## config.mk

```make
export PLATFORM = ihp-sg13g2
export DESIGN_NAME = tetris_drop_sched
export DESIGN_NICKNAME = d
export VERILOG_FILES = /design/src/rtl/tetris_drop_sched.sv
export SDC_FILE = /design/constraint.sdc
export NUM_CORES = 1
export LEC_CHECK = 0
export ABC_AREA = 1
export BUFFER_PORTS_ARGS = -buffer_cell sg13g2_buf_4
export CAP_MARGIN = 20
export CELL_PAD_IN_SITES_DETAIL_PLACEMENT = 2
export CELL_PAD_IN_SITES_GLOBAL_PLACEMENT = 2
export CORE_UTILIZATION = 39
export DETAILED_ROUTE_END_ITERATION = 6
export GPL_TIMING_DRIVEN = 0
export PLACE_DENSITY_LB_ADDON = 0.1
export REMOVE_ABC_BUFFERS = 1
export SKIP_LAST_GASP = 1
export SLEW_MARGIN = 20
export SYNTH_ARGS = -nofsm -noshare
export SYNTH_HDL_FRONTEND = slang
export SYNTH_SLANG_ARGS = --single-unit
```

## constraint.sdc

```tcl
create_clock -name clk_i -period 6.4 [get_ports clk_i]
set_clock_uncertainty 0.2 [all_clocks]
set_input_delay 0.64 -clock clk_i [delete_from_list [all_inputs] [get_ports clk_i]]
set_output_delay 0.64 -clock clk_i [all_outputs]
set_load 0.005 [all_outputs]
```

## src/rtl/tetris_drop_sched.sv

```systemverilog
// Gravity scheduler: maps the BCD level to a drop period and raises drop_req_o each time it expires.
// drop_req_o rises one cycle after the expiring ms tick and is held (counters frozen) until drop_ack_i.
module tetris_drop_sched #(
    parameter int CLK_HZ         = 25_000_000,
    parameter int BASE_PERIOD_MS = 1000,
    parameter int STEP_MS        = 50,
    parameter int MIN_PERIOD_MS  = 100,
    parameter int SOFT_MS        = 30
) (
    input  logic            clk_i,
    input  logic            rst_i,
    input  logic            new_game_i,
    input  logic            start_i,
    input  logic [1:0][3:0] level_i,
    input  logic            level_changed_i,
    input  logic            pause_i,
    input  logic            soft_drop_i,
    input  logic            drop_ack_i,
    output logic            drop_req_o,
    output logic [15:0]     period_ms_o,
    output logic            running_o
);

    localparam int CLKS_PER_MS = CLK_HZ / 1000;
    localparam int PW          = (CLKS_PER_MS > 1) ? $clog2(CLKS_PER_MS) : 1;
    localparam logic [PW-1:0] PRE_MAX = PW'(CLKS_PER_MS - 1);
    localparam logic [31:0]   BASE32  = 32'(BASE_PERIOD_MS);
    localparam logic [31:0]   MIN32   = 32'(MIN_PERIOD_MS);
    localparam logic [15:0]   SOFT16  = 16'(SOFT_MS);
    localparam logic [15:0]   BASE16  = 16'(BASE_PERIOD_MS);

    typedef enum logic [1:0] {S_IDLE, S_LOAD, S_COUNT, S_REQ} state_t;

    state_t        state_q, state_d;
    logic [PW-1:0] presc_q, presc_d;
    logic [15:0]   ms_q, ms_d;
    logic [15:0]   period_q, period_d;

    logic [3:0]  tens, units;
    logic [6:0]  lvl;
    logic [31:0] dec;
    logic [15:0] period_ld;
    logic [15:0] tgt;

    // Level decode and period computed at 32 bits so the subtraction saturates instead of wrapping.
    always_comb begin
        tens  = (level_i[1] > 4'd9) ? 4'd9 : level_i[1];
        units = (level_i[0] > 4'd9) ? 4'd9 : level_i[0];
        lvl   = {3'b000, tens} * 7'd10 + {3'b000, units};
        if (lvl == 7'd0) begin
            lvl = 7'd1;
        end
        dec = 32'(STEP_MS) * 32'(lvl - 7'd1);
        if ((dec >= BASE32) || ((BASE32 - dec) < MIN32)) begin
            period_ld = 16'(MIN32);
        end else begin
            period_ld = 16'(BASE32 - dec);
        end
    end

    assign tgt = (soft_drop_i && (period_q > SOFT16)) ? SOFT16 : period_q;

    always_comb begin
        state_d  = state_q;
        presc_d  = presc_q;
        ms_d     = ms_q;
        period_d = period_q;
        if (new_game_i) begin
            state_d  = S_IDLE;
            presc_d  = '0;
            ms_d     = '0;
            period_d = BASE16;
        end else begin
            case (state_q)
                S_IDLE: begin
                    presc_d = '0;
                    ms_d    = '0;
                    if (start_i) begin
                        state_d = S_LOAD;
                    end
                end
                S_LOAD: begin
                    period_d = period_ld;
                    presc_d  = '0;
                    state_d  = S_COUNT;
                end
                S_COUNT: begin
                    if (!pause_i) begin
                        if (presc_q == PRE_MAX) begin
                            presc_d = '0;
                            ms_d    = ms_q + 16'd1;
                        end else begin
                            presc_d = presc_q + PW'(1);
                        end
                    end
                    // Expiry outranks a level change; the following LOAD resamples the level anyway.
                    if (ms_q >= tgt) begin
                        state_d = S_REQ;
                        presc_d = '0;
                        ms_d    = '0;
                    end else if (level_changed_i) begin
                        state_d = S_LOAD;
                    end
                end
                S_REQ: begin
                    if (drop_ack_i) begin
                        state_d = S_LOAD;
                    end
                end
                default: state_d = S_IDLE;
            endcase
        end
    end

    always_ff @(posedge clk_i or posedge rst_i) begin
        if (rst_i) begin
            state_q  <= S_IDLE;
            presc_q  <= '0;
            ms_q     <= '0;
            period_q <= BASE16;
        end else begin
            state_q  <= state_d;
            presc_q  <= presc_d;
            ms_q     <= ms_d;
            period_q <= period_d;
        end
    end

    assign drop_req_o  = (state_q == S_REQ);
    assign running_o   = (state_q != S_IDLE);
    assign period_ms_o = period_q;

endmodule
```

Yosys cells after proc, flatten, opt, wreduce, memory -nomap -nowiden
Index checks and enable logic that the tools add are counted.
{ "op_classes": {"eq_ne": 9, "n_reduce_logical": 12, "magnitude_cmp": 6, "mux": 23, "add_sub_neg": 5, "mul": 2} }
{ "op_table": {"columns": ["op", "count"], "rows": [
  ["$mux 16", 8],
  ["$mux 15", 4],
  ["$ge 32x10->1 const B", 1],
  ["$lt 32x7->1 const B", 1],
  ["$mul 5x32->31 const A", 1],
  ["$pmux 16 s2", 1],
  ["$sub 10x32->32 const A", 1],
  ["$pmux 15 s2", 1],
  ["$add 16x1->16 const B", 1],
  ["$ge 16x16->1", 1],
  ["$gt 16x5->1 const B", 1],
  ["$add 15x1->15 const B", 1],
  ["$eq 15x15->1 const B", 1],
  ["$ne 4x4->1 const B", 3],
  ["$mux 2", 5],
  ["$gt 4x4->1 const B", 2],
  ["$mux 4", 2],
  ["$pmux 2 s4", 1],
  ["$sub 7x1->8 const B", 1],
  ["$add 7x4->7", 1],
  ["$logic_not 7->1", 1],
  ["$mux 7", 1],
  ["$mul 4x3->6 const B", 1],
  ["$ne 3x3->1 const B", 2],
  ["other kinds (10)", 14]
]} }
{ "word_totals": {"regBits": 49} }

Longest topological paths before layout
Gate-level depths: netlist (run 1).
{ "logic_depth": {"ltp_word": 14, "ltp_mapped": 31, "ltp_nobuf": 31} }

Least setup slack after synthesis (run 1)
No wires, ideal clock.
{ "synth_timing": {"path_type": "in2reg", "start": "input port level_i[7] (netlist bit)", "end": "register period_q[6] (netlist: period_ms_o[6])", "arrival_time_ps": 2541, "slack_ps": 3529, "path_buffers": 0, "setup_ps": 129, "t_required_ps": 6071, "cell_stages": 22, "path_cell_list": "nand2b_2 > xnor2_1 > inv_1 > xnor2_1 > nor2_2 > inv_2 > nor2_2 > nand4_1 > nand2_2 > xnor2_1 > xor2_1 > inv_2 > nor2_2 > nor2b_2 > inv_2 > o21ai_1 > nand2_1 > nand3_1 > nand2_2 > inv_4 > nand3b_1 > o21ai_1"} }
{ "synth_via": {"elab_chain_cells": 14, "elab_cells_between_ends": 15, "cone_classes": "add/sub: 3; mul: 2; order compare: 3; mux: 5; reduce/logical: 2"} }
{ "synth_lines": {"columns": ["item", "line_no", "source"], "rows": [
  ["start: declaration", "14", "input logic [1:0][3:0] level_i,"],
  ["$gt 4x4->1", "47", "tens = (level_i[1] > 4'd9) ? 4'd9 : level_i[1];"],
  ["$mux 4 *", "47", null],
  ["$mul 4x3->6 *", "49", "lvl = {3'b000, tens} * 7'd10 + {3'b000, units};"],
  ["$add 7x4->7 *", "49", null],
  ["$logic_not 7->1", "50", "if (lvl == 7'd0) begin"],
  ["$mux 7 *", "50", null],
  ["$sub 7x1->8 *", "53", "dec = 32'(STEP_MS) * 32'(lvl - 7'd1);"],
  ["$mul 5x32->31 *", "53", null],
  ["$sub 10x32->32", "57", "period_ld = 16'(BASE32 - dec);"],
  ["$lt 32x7->1", "54", "if ((dec >= BASE32) || ((BASE32 - dec) < MIN32)) begin"],
  ["$logic_or 1x1->1", "54", null],
  ["$mux 16 *", "54", null],
  ["$mux 16 *", "74", "case (state_q)"],
  ["$mux 16 *", "68", "if (new_game_i) begin"],
  ["end signal: assignment", "125", "period_q <= period_d;"],
  ["end: declaration", "37", "logic [15:0] period_q, period_d;"]
]} }
Every way passes the cells marked *; elsewhere a longest branch is shown, timed or not. The select of a mux whose other input is x is not followed.
A chain may end at the register's enable or synchronous reset.

Final worst setup path (run 1)
{ "layout_timing": {"start": "input port level_i[7] (netlist bit)", "end": "register period_q[5] (netlist: period_ms_o[5])"} }
Same word-level chain as after synthesis.

==> impl_metrics.csv, run 1 <==
group,metric,value,unit
grt,grt.overflow.total,0,
sta,max-slew-margin-rel,87.1,%
clocking,tritoncts_clock_tree,"built",
critical_path,crit_required,6290,ps
route,drt_first_iter_violations,101,
die,core,14100,um^2
critical_path,critical_path_class,"in2reg",
sta,tns,0,ps
die,chipHeight,155,um
synthesis,ys_dominant_reg_cell,"dfrbpq_1",
synthesis,yosysWarningCount,1,
route,wire_length_on_metal4,74,um
place,placed_wire_length_estimate,9800,um
synthesis,syn_area,5640,um^2
critical_path,cp_num_buf_inv,4,
route,drt_pass_1_iters,4,
synthesis,synth.top_cells.by_area,"dfrbpq_1 (36%), nand2_1 (8.4%), inv_1 (7.3%), nor2_1 (6.8%), o21ai_1 (5.6%)",
critical_path,slowest_stage,"nand4_1",
synthesis,synth-xor-area-share,6.43,%
place,numPortBuffers,26,
finish,fillerInstances,1009,
synthesis,synth_simple_gate_area_share,35.9,%
finish,antenna_diodes,0,
clocking,worstSkewPairLatency,230,ps
clocking,cts-htree-levels,3,
critical_path,cp_slowest_stage_delay,240,ps
sta,final.period_utilization,48.6,%
synthesis,yosysMostFrequentCell,"inv_1",
synthesis,ys_seq_elements,42,
route,post_drt_wl_per_cell,23.5,um
synthesis,postSynthCellCount,462,
sta,rsz0062_at_grt,"no",
synthesis,synth-compound-area-share,11.0,%
clocking,clock-sinks,42,
critical_path,crit_path_start_kind,"input port",
sta,report.final.hold_viol_count,0,
synthesis,synth_comb_area_leader,"simple AND/OR/NAND/NOR gates",
route,detail_route.wirelength.metal2,6850,um
grt,grt_start_max_net_pins,9,
sta,whs,82.7,ps
critical_path,worst_path_fanout_max,5,
clocking,ctsHoldBuffers,0,
synthesis,syn_avg_cell_area,12.2,um^2
die,fp-row-count,31,
route,ant_nets,0,
worst_hold_path,hold_path.class,"reg2reg",
sta,number_of_max_fanout_violations_in_the_final_report,0,
finish,post_route_insts_no_fill,510,
die,die-width,155,um
critical_path,timing.critical_path.mode_cell,"xnor2_1",
grt,grt_pass1_wl,20000,um
sta,period_minus_slack,3110,ps
clocking,clkTransAtPathRegs,50,ps
finish,drive_above_1_share,15.3,%
critical_path,worst-endpoint-arrival,3000,ps
finish,regArea,2060,um^2
synthesis,ys_seq_area_share,36.5,%
flow_run,maxCapViolCount,0,
finish,syn2layout_area_growth,10.5,%
critical_path,worstSetupEndpointType,"flop",
synthesis,most_frequent_cells_after_synthesis,"inv_1 (76), nand2_1 (65), nor2_1 (53), dfrbpq_1 (42), o21ai_1 (35)",
critical_path,ff2ff_setup_slack,3680,ps
die,floorplan.io_pins,34,
place,globalplace.congestion,0.468,
clocking,cts_made_buffers,9,
clocking,cts-resized-gates,0,
synthesis,fraction_of_synthesized_area_in_multiplexers,0,%
critical_path,crit_family,"simple AND/OR/NAND/NOR gates",
die,num_tap_cells,0,
clocking,post_cts_setup_buffers,0,
place,dp_cells,495,
synthesis,synth_top_area_share,36.5,%
route,vias_per_cell,5.73,
grt,first_global_vias,3210,
clocking,clock-root-buffer,"buf_4",
route,totalWireLength,12000,um
synthesis,post_synth_num_cell_types,30,
power,vdd_ir_drop_max,1680,uV
die,die_area,24100,um^2
run_status,outcome,"finished, final reports clean",
grt,grt_antenna_before_repair,0,
sta,worst_pin_slew,324,ps
grt,globalRouteTotalUtil,7.13,%
power,power_leakage,494,nW
route,vias,2921,
critical_path,timing.critical_path.cells,"buf_4 > nand2b_2 > xnor2_1 > inv_1 > xnor2_1 > nor2_2 > inv_2 > nor2_2 > nand4_1 > xnor2_1 > nand3_1 > a21oi_1 > nand2b_1 > xnor2_1 > o21ai_1 > nand2_1 > nand3_1 > nand2_2 > inv_4 > nand3_1 > o21ai_1",
clocking,cts-root-to-sink-buffers,2,
finish,multi_input_comb_area,3010,um^2
sta,setup-violations-final,0,
finish,final_core_util,44.3,%
sta,max_freq,0.322,GHz
power,power_density,107,nW/um^2
synthesis,yosys.area.top_type,"dfrbpq_1",
route,post-route-drc-count,0,
route,detailroute.wirelength.metal3,5040,um
finish,final_stage_net_count,522,
die,floorplan.initialDensity,40.1,%
sta,final-max-slew-violation-count,0,
==> area by class of cell <==
| type | count | share of cell area [%] |
|---|---|---|
| Multi-Input combinational cell | 323 | 48.3 |
| Sequential cell | 42 | 33.0 |
| Inverter | 84 | 7.68 |
| Timing Repair Buffer | 39 | 7.57 |
| Clock buffer | 9 | 2.10 |
| Tie cell | 7 | 0.815 |
| Clock inverter | 6 | 0.524 |
==> cells by family after synthesis <==
logic type,Yosys count
and+or+nand+nor,232
AOI/OAI and AO/OA,66
other,1
xor gates and xnor gates,25
buffers and inverters,96
DFF,42
==> through the flow <==
stage | setup WS, ps | instance area [um^2] | power (mW)
CTS | 3230 | 6230 | 0.674
global placement | 3070 | 5980 | 0.548
floorplan | 3520 | 5600 | 0.505
global route | 2900 | 6230 | 0.705
detailed placement | 3010 | 6070 | 0.556
finish | 3290 | 6230 | 0.667
==> cell usage in the layout (no fill, tap or decap), drive strengths merged <==
cell type / n
nand3: 31
nor3: 15
a22oi: 8
nor4: 2
nand4: 10
a21oi: 21
nand2: 83
tielo: 7
a221oi: 1
xor2: 5
nand3b: 3
nand2b: 12
dfrbpq: 42
and3: 2
a21o: 1
nor2: 60
and2: 2
inv: 90
xnor2: 20
nor2b: 11
buf: 48
or2: 1
o21ai: 35
==> registers in the layout (all words and copies together) (netlist names) <==
signal,flops
period_ms_o,9
presc_q,15
ms_q,16
state_q,2
==> layer usage <==
metal | GRT usage (%) | part of all wire, %
Metal5 | 0 | 0
Metal4 | 0 | 0.62
Metal3 | 10.4 | 42
Metal2 | 19.1 | 57
==> report_power, final <==
group / switching [mW] / internal [mW]
logic: 0.110 / 0.0706
clock network: 0.0627 / 0.0545
registers: 0.00379 / 0.365
==> worst min-delay path, stage by stage, from the launching register on <==
cell and delay (ps):
dfrbpq_1 170, inv_1 40, nor2_1 40
==> path summary, 6_finish.rpt <==
kind / startpoint / to / cells past startpoint
max reg2reg: period_ms_o[7] / presc_q[1] / 20
min: ms_q[10] / ms_q[10] / 2
max in group asynchronous: rst_i / presc_q[13] / 4
max: level_i[7] / period_ms_o[5] / 21
min in group asynchronous: rst_i / period_ms_o[8] / 3
min reg2reg: ms_q[10] / ms_q[10] / 2
(Power assumes the default switching activity.)
==> run 2: changes to the inputs <==
CORE_UTILIZATION = 36   (was 39)
clock period = 3.1 ns   (was 6.4 ns; I/O delays follow)
==> run 2 against run 1 <==
Net effect:
- total power grew 110%
- utilization shrank 2.9 points
- worst hold slack got worse by 1.9 ps
- sequential power increased by 110%
- sequential cell count unchanged
- critical endpoint is now period_ms_o[1]
==> impl_metrics.csv, run 2 (synthesis gave the netlist of run 1 again) <==
group,metric,value,unit
sta,setup-violations-final,0,
finish,drive_above_1_share,15.4,%
sta,period_minus_slack,2780,ps
sta,report.final.hold_viol_count,0,
sta,max-slew-margin-rel,86.4,%
power,power_leakage,555,nW
sta,number_of_max_fanout_violations_in_the_final_report,0,
sta,worst_pin_slew,341,ps
clocking,ctsHoldBuffers,0,
grt,grt_start_max_net_pins,9,
die,fp-row-count,32,
clocking,clock-sinks,42,
route,vias,2940,
place,numPortBuffers,26,
clocking,clock-root-buffer,"buf_4",
finish,max_flop_register,"ms_q",
critical_path,worst_path_fanout_max,5,
run_status,outcome,"finished, final reports clean",
finish,antenna_diodes,0,
route,post-route-drc-count,0,
clocking,clkTransAtPathRegs,40,ps
critical_path,slowest_stage,"nand4_1",
power,vdd_ir_drop_max,5920,uV
finish,mostFrequentLayoutCells,"inv_1 (82), nand2_1 (64), nor2_1 (53)",
route,drt_first_iter_violations,108,
sta,rsz0062_at_grt,"no",
die,num_tap_cells,0,
route,vias_per_cell,5.73,
place,dp_cells,496,
clocking,cts-htree-levels,3,
finish,post_route_insts_no_fill,513,
critical_path,cp_slowest_stage_delay,230,ps
grt,globalRouteTotalUtil,6.66,%
finish,largest_register_ff_count,16,
clocking,cts-root-to-sink-buffers,2,
critical_path,ff2ff_setup_slack,470,ps
die,die_area,25700,um^2
grt,grt.overflow.total,0,
clocking,tritoncts_clock_tree,"built",
die,floorplan.io_pins,34,
place,globalplace.congestion,0.465,
finish,layout.cells.most_common,"inv_1",
grt,first_global_vias,3328,
critical_path,worst-endpoint-arrival,2670,ps
critical_path,cp_num_buf_inv,6,
critical_path,critical_path_class,"in2reg",
die,floorplan.initialDensity,37.4,%
flow_run,maxCapViolCount,0,
critical_path,worstSetupEndpointType,"flop",
place,placed_wire_length_estimate,9920,um
critical_path,crit_family,"simple AND/OR/NAND/NOR gates",
die,core,15100,um^2
critical_path,crit_required,2990,ps
finish,final_core_util,41.5,%
grt,grt_pass1_wl,20500,um
sta,final-max-slew-violation-count,0,
critical_path,timing.critical_path.cells,"buf_4 > nand2b_2 > xnor2_1 > inv_1 > xnor2_1 > nor2_2 > inv_2 > nor2_2 > nand4_1 > nand2_2 > xnor2_1 > xor2_1 > inv_2 > nor2_2 > nor2b_2 > inv_2 > o21ai_1 > nand2_1 > nand3_1 > nand2_2 > inv_4 > nand3_1 > o21ai_1",
route,post_drt_wl_per_cell,23.3,um
sta,tns,0,ps
die,chipHeight,160,um
sta,max_freq,0.360,GHz
sta,whs,80.8,ps
clocking,cts_made_buffers,9,
clocking,worstSkewPairLatency,230,ps
grt,grt_antenna_before_repair,0,
route,ant_nets,0,
worst_hold_path,hold_path.class,"reg2reg",
route,drt_pass_1_iters,4,
sta,final.period_utilization,89.6,%
finish,final_stage_net_count,525,
die,die-width,160,um
route,totalWireLength,11900,um
critical_path,crit_path_start_kind,"input port",
finish,syn2layout_area_growth,10.9,%
power,power_density,222,nW/um^2
run 2: power by group:
part           switching (mW)  total, mW  internal [mW]
Clock                   0.140      0.253          0.113
Combinational           0.227      0.374          0.147
Sequential            0.00747      0.760          0.753
run 2: repair_timing:
item / 4_1_cts / 5_1_grt
endpoints found under the setup margin: 0 / 4
resized for setup: 0 / 1
setup buffers: 0 / 2
run 2: metrics by stage:
| stage | total power, mW | setup WS (ps) | cell area, um^2 |
|---|---|---|---|
| detailed placement | 1.15 | 70.1 | 6080 |
| CTS | 1.40 | 304 | 6240 |
| global route | 1.47 | 43.8 | 6260 |
| finish | 1.39 | 323 | 6260 |
| floorplan | 1.04 | 555 | 5600 |
| global placement | 1.13 | 117 | 5980 |
run 2: final cells by class:
cell class | count | area (um^2)
inverter | 84 | 479
clock buffer | 9 | 131
clock inverter | 6 | 32.7
sequential | 42 | 2060
timing repair buffer | 42 | 494
multi-input combinational | 323 | 3020
tie | 7 | 50.8
fill | 1096 | 8840
run 2: path summary, 6_finish.rpt:
path | startpoint | endpoint | cells after the start
setup / recovery | level_i[7] | period_ms_o[1] | 23
hold / removal | ms_q[11] | ms_q[11] | 2
setup reg to reg | period_ms_o[7] | presc_q[10] | 20
hold reg to reg | ms_q[11] | ms_q[11] | 2
max in group asynchronous | rst_i | presc_q[2] | 5
min in group asynchronous | rst_i | period_ms_o[1] | 3
run 2: layer usage:
| layer | track usage, % | share of wire (%) | wire length (um) |
|---|---|---|---|
| Metal3 | 10.4 | 43 | 5100 |
| Metal4 | 0 | 0.72 | 86 |
| Metal2 | 17.0 | 56 | 6730 |
| Metal5 | 0 | 0.13 | 15 |
run 2: worst min-delay path, stage by stage (launching register included):
cell and delay (ps):
dfrbpq_1 170, inv_1 40, nor2_1 40
==> run 3: changes to the inputs <==
ABC_AREA = not set   (was 1)
CORE_UTILIZATION = 38   (was 36)
==> run 3 against run 2 <==
Net effect:
- via count up 53%
- sequential share of layout area down 7.9 points
- die area is 20% higher
- clock power is 46% higher
- utilization rose by 1.7 points
- design area is 32% higher
- first-iteration DRC count rose to 2.6 times the previous value
- total power rose by 14%
- synthesized cell count grew 29%
- critical path depth fell by 6
- cell count up 29%
- combinational power rose by 25%
- critical path type unchanged
- largest power group unchanged
- highest routed layer unchanged
==> impl_metrics.csv, run 3 <==
group,metric,value,unit
critical_path,crit_path_start_kind,"input port",
finish,antenna_diodes,0,
synthesis,syn_avg_cell_area,12.6,um^2
run_status,outcome,"finished, final reports clean",
critical_path,crit_required,2930,ps
die,die_area,30900,um^2
die,core,19100,um^2
finish,final_stage_net_count,675,
route,vias,4507,
synthesis,yosys.area.top_type,"dfrbpq_1",
power,power_leakage,690,nW
route,post-route-drc-count,0,
finish,largest_register_ff_count,16,
clocking,cts-htree-levels,3,
finish,drive_above_1_share,11.0,%
place,dp_cells,634,
power,power_density,193,nW/um^2
sta,tns,0,ps
grt,grt_antenna_before_repair,0,
power,power.share.clock,23.3,%
synthesis,yosysMostFrequentCell,"o21ai_1",
power,power.share.sequential,47.3,%
die,floorplan.io_pins,34,
route,post_drt_wl_per_cell,30.5,um
critical_path,critical_path_class,"in2reg",
route,drt_pass_1_iters,4,
power,net-switching-power,0.442,mW
grt,globalRouteTotalUtil,9.01,%
synthesis,synth.top_cells.by_area,"dfrbpq_1 (27%), o21ai_1 (8.0%), nor2_1 (5.2%), a21oi_1 (4.9%), a221oi_1 (4.2%)",
place,globalplace.congestion,0.460,
die,fp-row-count,36,
route,totalWireLength,20300,um
place,numPortBuffers,26,
clocking,cts_made_buffers,9,
grt,grt.overflow.total,0,
power,swShare,27.8,%
synthesis,synth_top_area_share,27.4,%
power,report.power.total,1.59,mW
clocking,worstSkewPairLatency,180,ps
sta,max-slew-margin-rel,76.5,%
sta,number_of_max_fanout_violations_in_the_final_report,0,
synthesis,ys_seq_elements,42,
clocking,clock-sinks,42,
grt,first_global_vias,4767,
clocking,clkTransAtPathRegs,30,ps
synthesis,syn_area,7520,um^2
route,ant_nets,0,
power,vdd_ir_drop_max,2920,uV
finish,fillerInstances,1352,
worst_hold_path,hold_path.class,"reg2reg",
synthesis,most_frequent_cells_after_synthesis,"o21ai_1 (66), nor2_1 (54), dfrbpq_1 (42), a21oi_1 (41), nand2_1 (40)",
die,floorplan.initialDensity,39.4,%
finish,max_flop_register,"ms_q",
die,die-width,176,um
sta,setup-violations-final,0,
synthesis,ys_seq_area_share,27.4,%
finish,mostFrequentLayoutCells,"o21ai_1 (66), nor2_1 (54), buf_1 (52)",
critical_path,worst-endpoint-arrival,2740,ps
power,combPwrFrac,29.4,%
sta,final-max-slew-violation-count,0,
die,chipHeight,176,um
clocking,ctsHoldBuffers,0,
critical_path,worstSetupEndpointType,"flop",
synthesis,yosysWarningCount,1,
sta,final.period_utilization,93.8,%
power,intPower,1.15,mW
grt,grt_pass1_wl,32600,um
route,drt_first_iter_violations,285,
finish,layout.cells.most_common,"o21ai_1",
flow_run,maxCapViolCount,0,
critical_path,worst_path_fanout_max,8,
synthesis,post_synth_num_cell_types,37,
critical_path,timing.critical_path.cells,"buf_4 > buf_1 > buf_4 > o21ai_1 > a21oi_1 > mux2_1 > nand2_2 > buf_2 > buf_4 > nor3_1 > nor3_2 > nand3_1 > and2_1 > nor4_1 > mux2_1 > a21oi_2 > a221oi_1",
finish,post_route_insts_no_fill,663,
finish,syn2layout_area_growth,9.53,%
clocking,cts-root-to-sink-buffers,2,
grt,grt_start_max_net_pins,9,
place,dpl-instance-area,7810,um^2
critical_path,slowest_stage,"mux2_1",
clocking,clock-root-buffer,"buf_8",
sta,max_freq,0.344,GHz
synthesis,ys_dominant_reg_cell,"dfrbpq_1",
sta,period_minus_slack,2910,ps
route,vias_per_cell,6.80,
finish,final_core_util,43.2,%
sta,worst_pin_slew,590,ps
synthesis,postSynthCellCount,598,
place,placed_wire_length_estimate,16200,um
clocking,tritoncts_clock_tree,"built",
sta,report.final.hold_viol_count,0,
critical_path,timing.critical_path.mode_cell,"buf_4",
critical_path,cp_slowest_stage_delay,240,ps
die,num_tap_cells,0,
finish,layout.cell_area.non_filler,8240,um^2
-- run 3: cell types whose count changed in the layout (fill, tap and decap cells not counted), sizes merged, moves of 14 or more --
cell / previous run / this run
buf: 51 / 106
inv: 90 / 37
nand2: 83 / 42
o21ai: 35 / 66
a21oi: 21 / 46
a221oi: 1 / 22
a21o: 1 / 20
and2: 2 / 21
nor3: 15 / 31
or2: 1 / 15
-- run 3: cell families after synthesis --
| logic type | synth area share [%] |
|---|---|
| AO/OA/AOI/OAI | 23.4 |
| XOR/XNOR | 4.25 |
| AND/OR/NAND/NOR | 32.7 |
| flip-flops | 27.4 |
| other | 0.0965 |
| buffers and inverters | 9.53 |
| multiplexers | 2.68 |
-- run 3: critical path, delay by kind of cell --
family | cells | cell delay [ps]
buf+inv | 5 | 700
simple gates | 6 | 860
mux | 2 | 400
compound gates | 4 | 470
-- run 3: power groups by stage --
stage / combinational [mW] / clock, mW / sequential [mW]
4_1_cts: 0.447 / 0.379 / 0.752
6_report: 0.466 / 0.370 / 0.752
5_1_grt: 0.516 / 0.406 / 0.752
2_1_floorplan: 0.277 / 0 / 0.758
3_5_place_dp: 0.437 / 0 / 0.759
3_3_place_gp: 0.394 / 0 / 0.761
-- run 3: cell type report --
type / count / area [um^2] / area share [%]
clock inverter: 6 / 32.7 / 0.396
timing repair buffer: 97 / 954 / 11.6
inverter: 31 / 169 / 2.05
sequential: 42 / 2060 / 25.0
tie: 7 / 50.8 / 0.617
multi-input combinational: 471 / 4760 / 57.8
clock buffer: 9 / 212 / 2.58
-- run 3: final timing paths --
path                            slack (ps)              to  startpoint  cells past startpoint
max in group asynchronous             1780      presc_q[6]       rst_i                      5
worst min-delay path                    70        ms_q[14]    ms_q[14]                      1
worst min register to register          70        ms_q[14]    ms_q[14]                      1
min in group asynchronous              350      presc_q[4]       rst_i                      3
worst max register to register         550     presc_q[14]     ms_q[2]                     12
worst max-delay path                   190  period_ms_o[8]  level_i[7]                     17
-- run 3: per-layer routing --
metal	track usage, %	routed length [um]	up-vias
Metal5	0	24	-
Metal3	12.7	8480	97
Metal2	24.7	11000	2140
Metal4	0	720	2
Metal1	-	-	2268
-- run 3: stage by stage --
step / setup slack, ps / hold WS [ps]
after floorplan: 472 / 56.5
after global placement: -236 / 65.3
after detailed placement: -364 / 68.6
after CTS: 15.8 / 78.0
after global routing: -34.1 / 83.2
final: 192 / 73.6
-- run 3: repair_timing --
item                                    4_1_cts  5_1_grt
resized for setup                             3       19
endpoints found under the setup margin        9        9
setup buffers                                 6        9
endpoints found under the hold margin         0        0
pin swaps                                     4        7
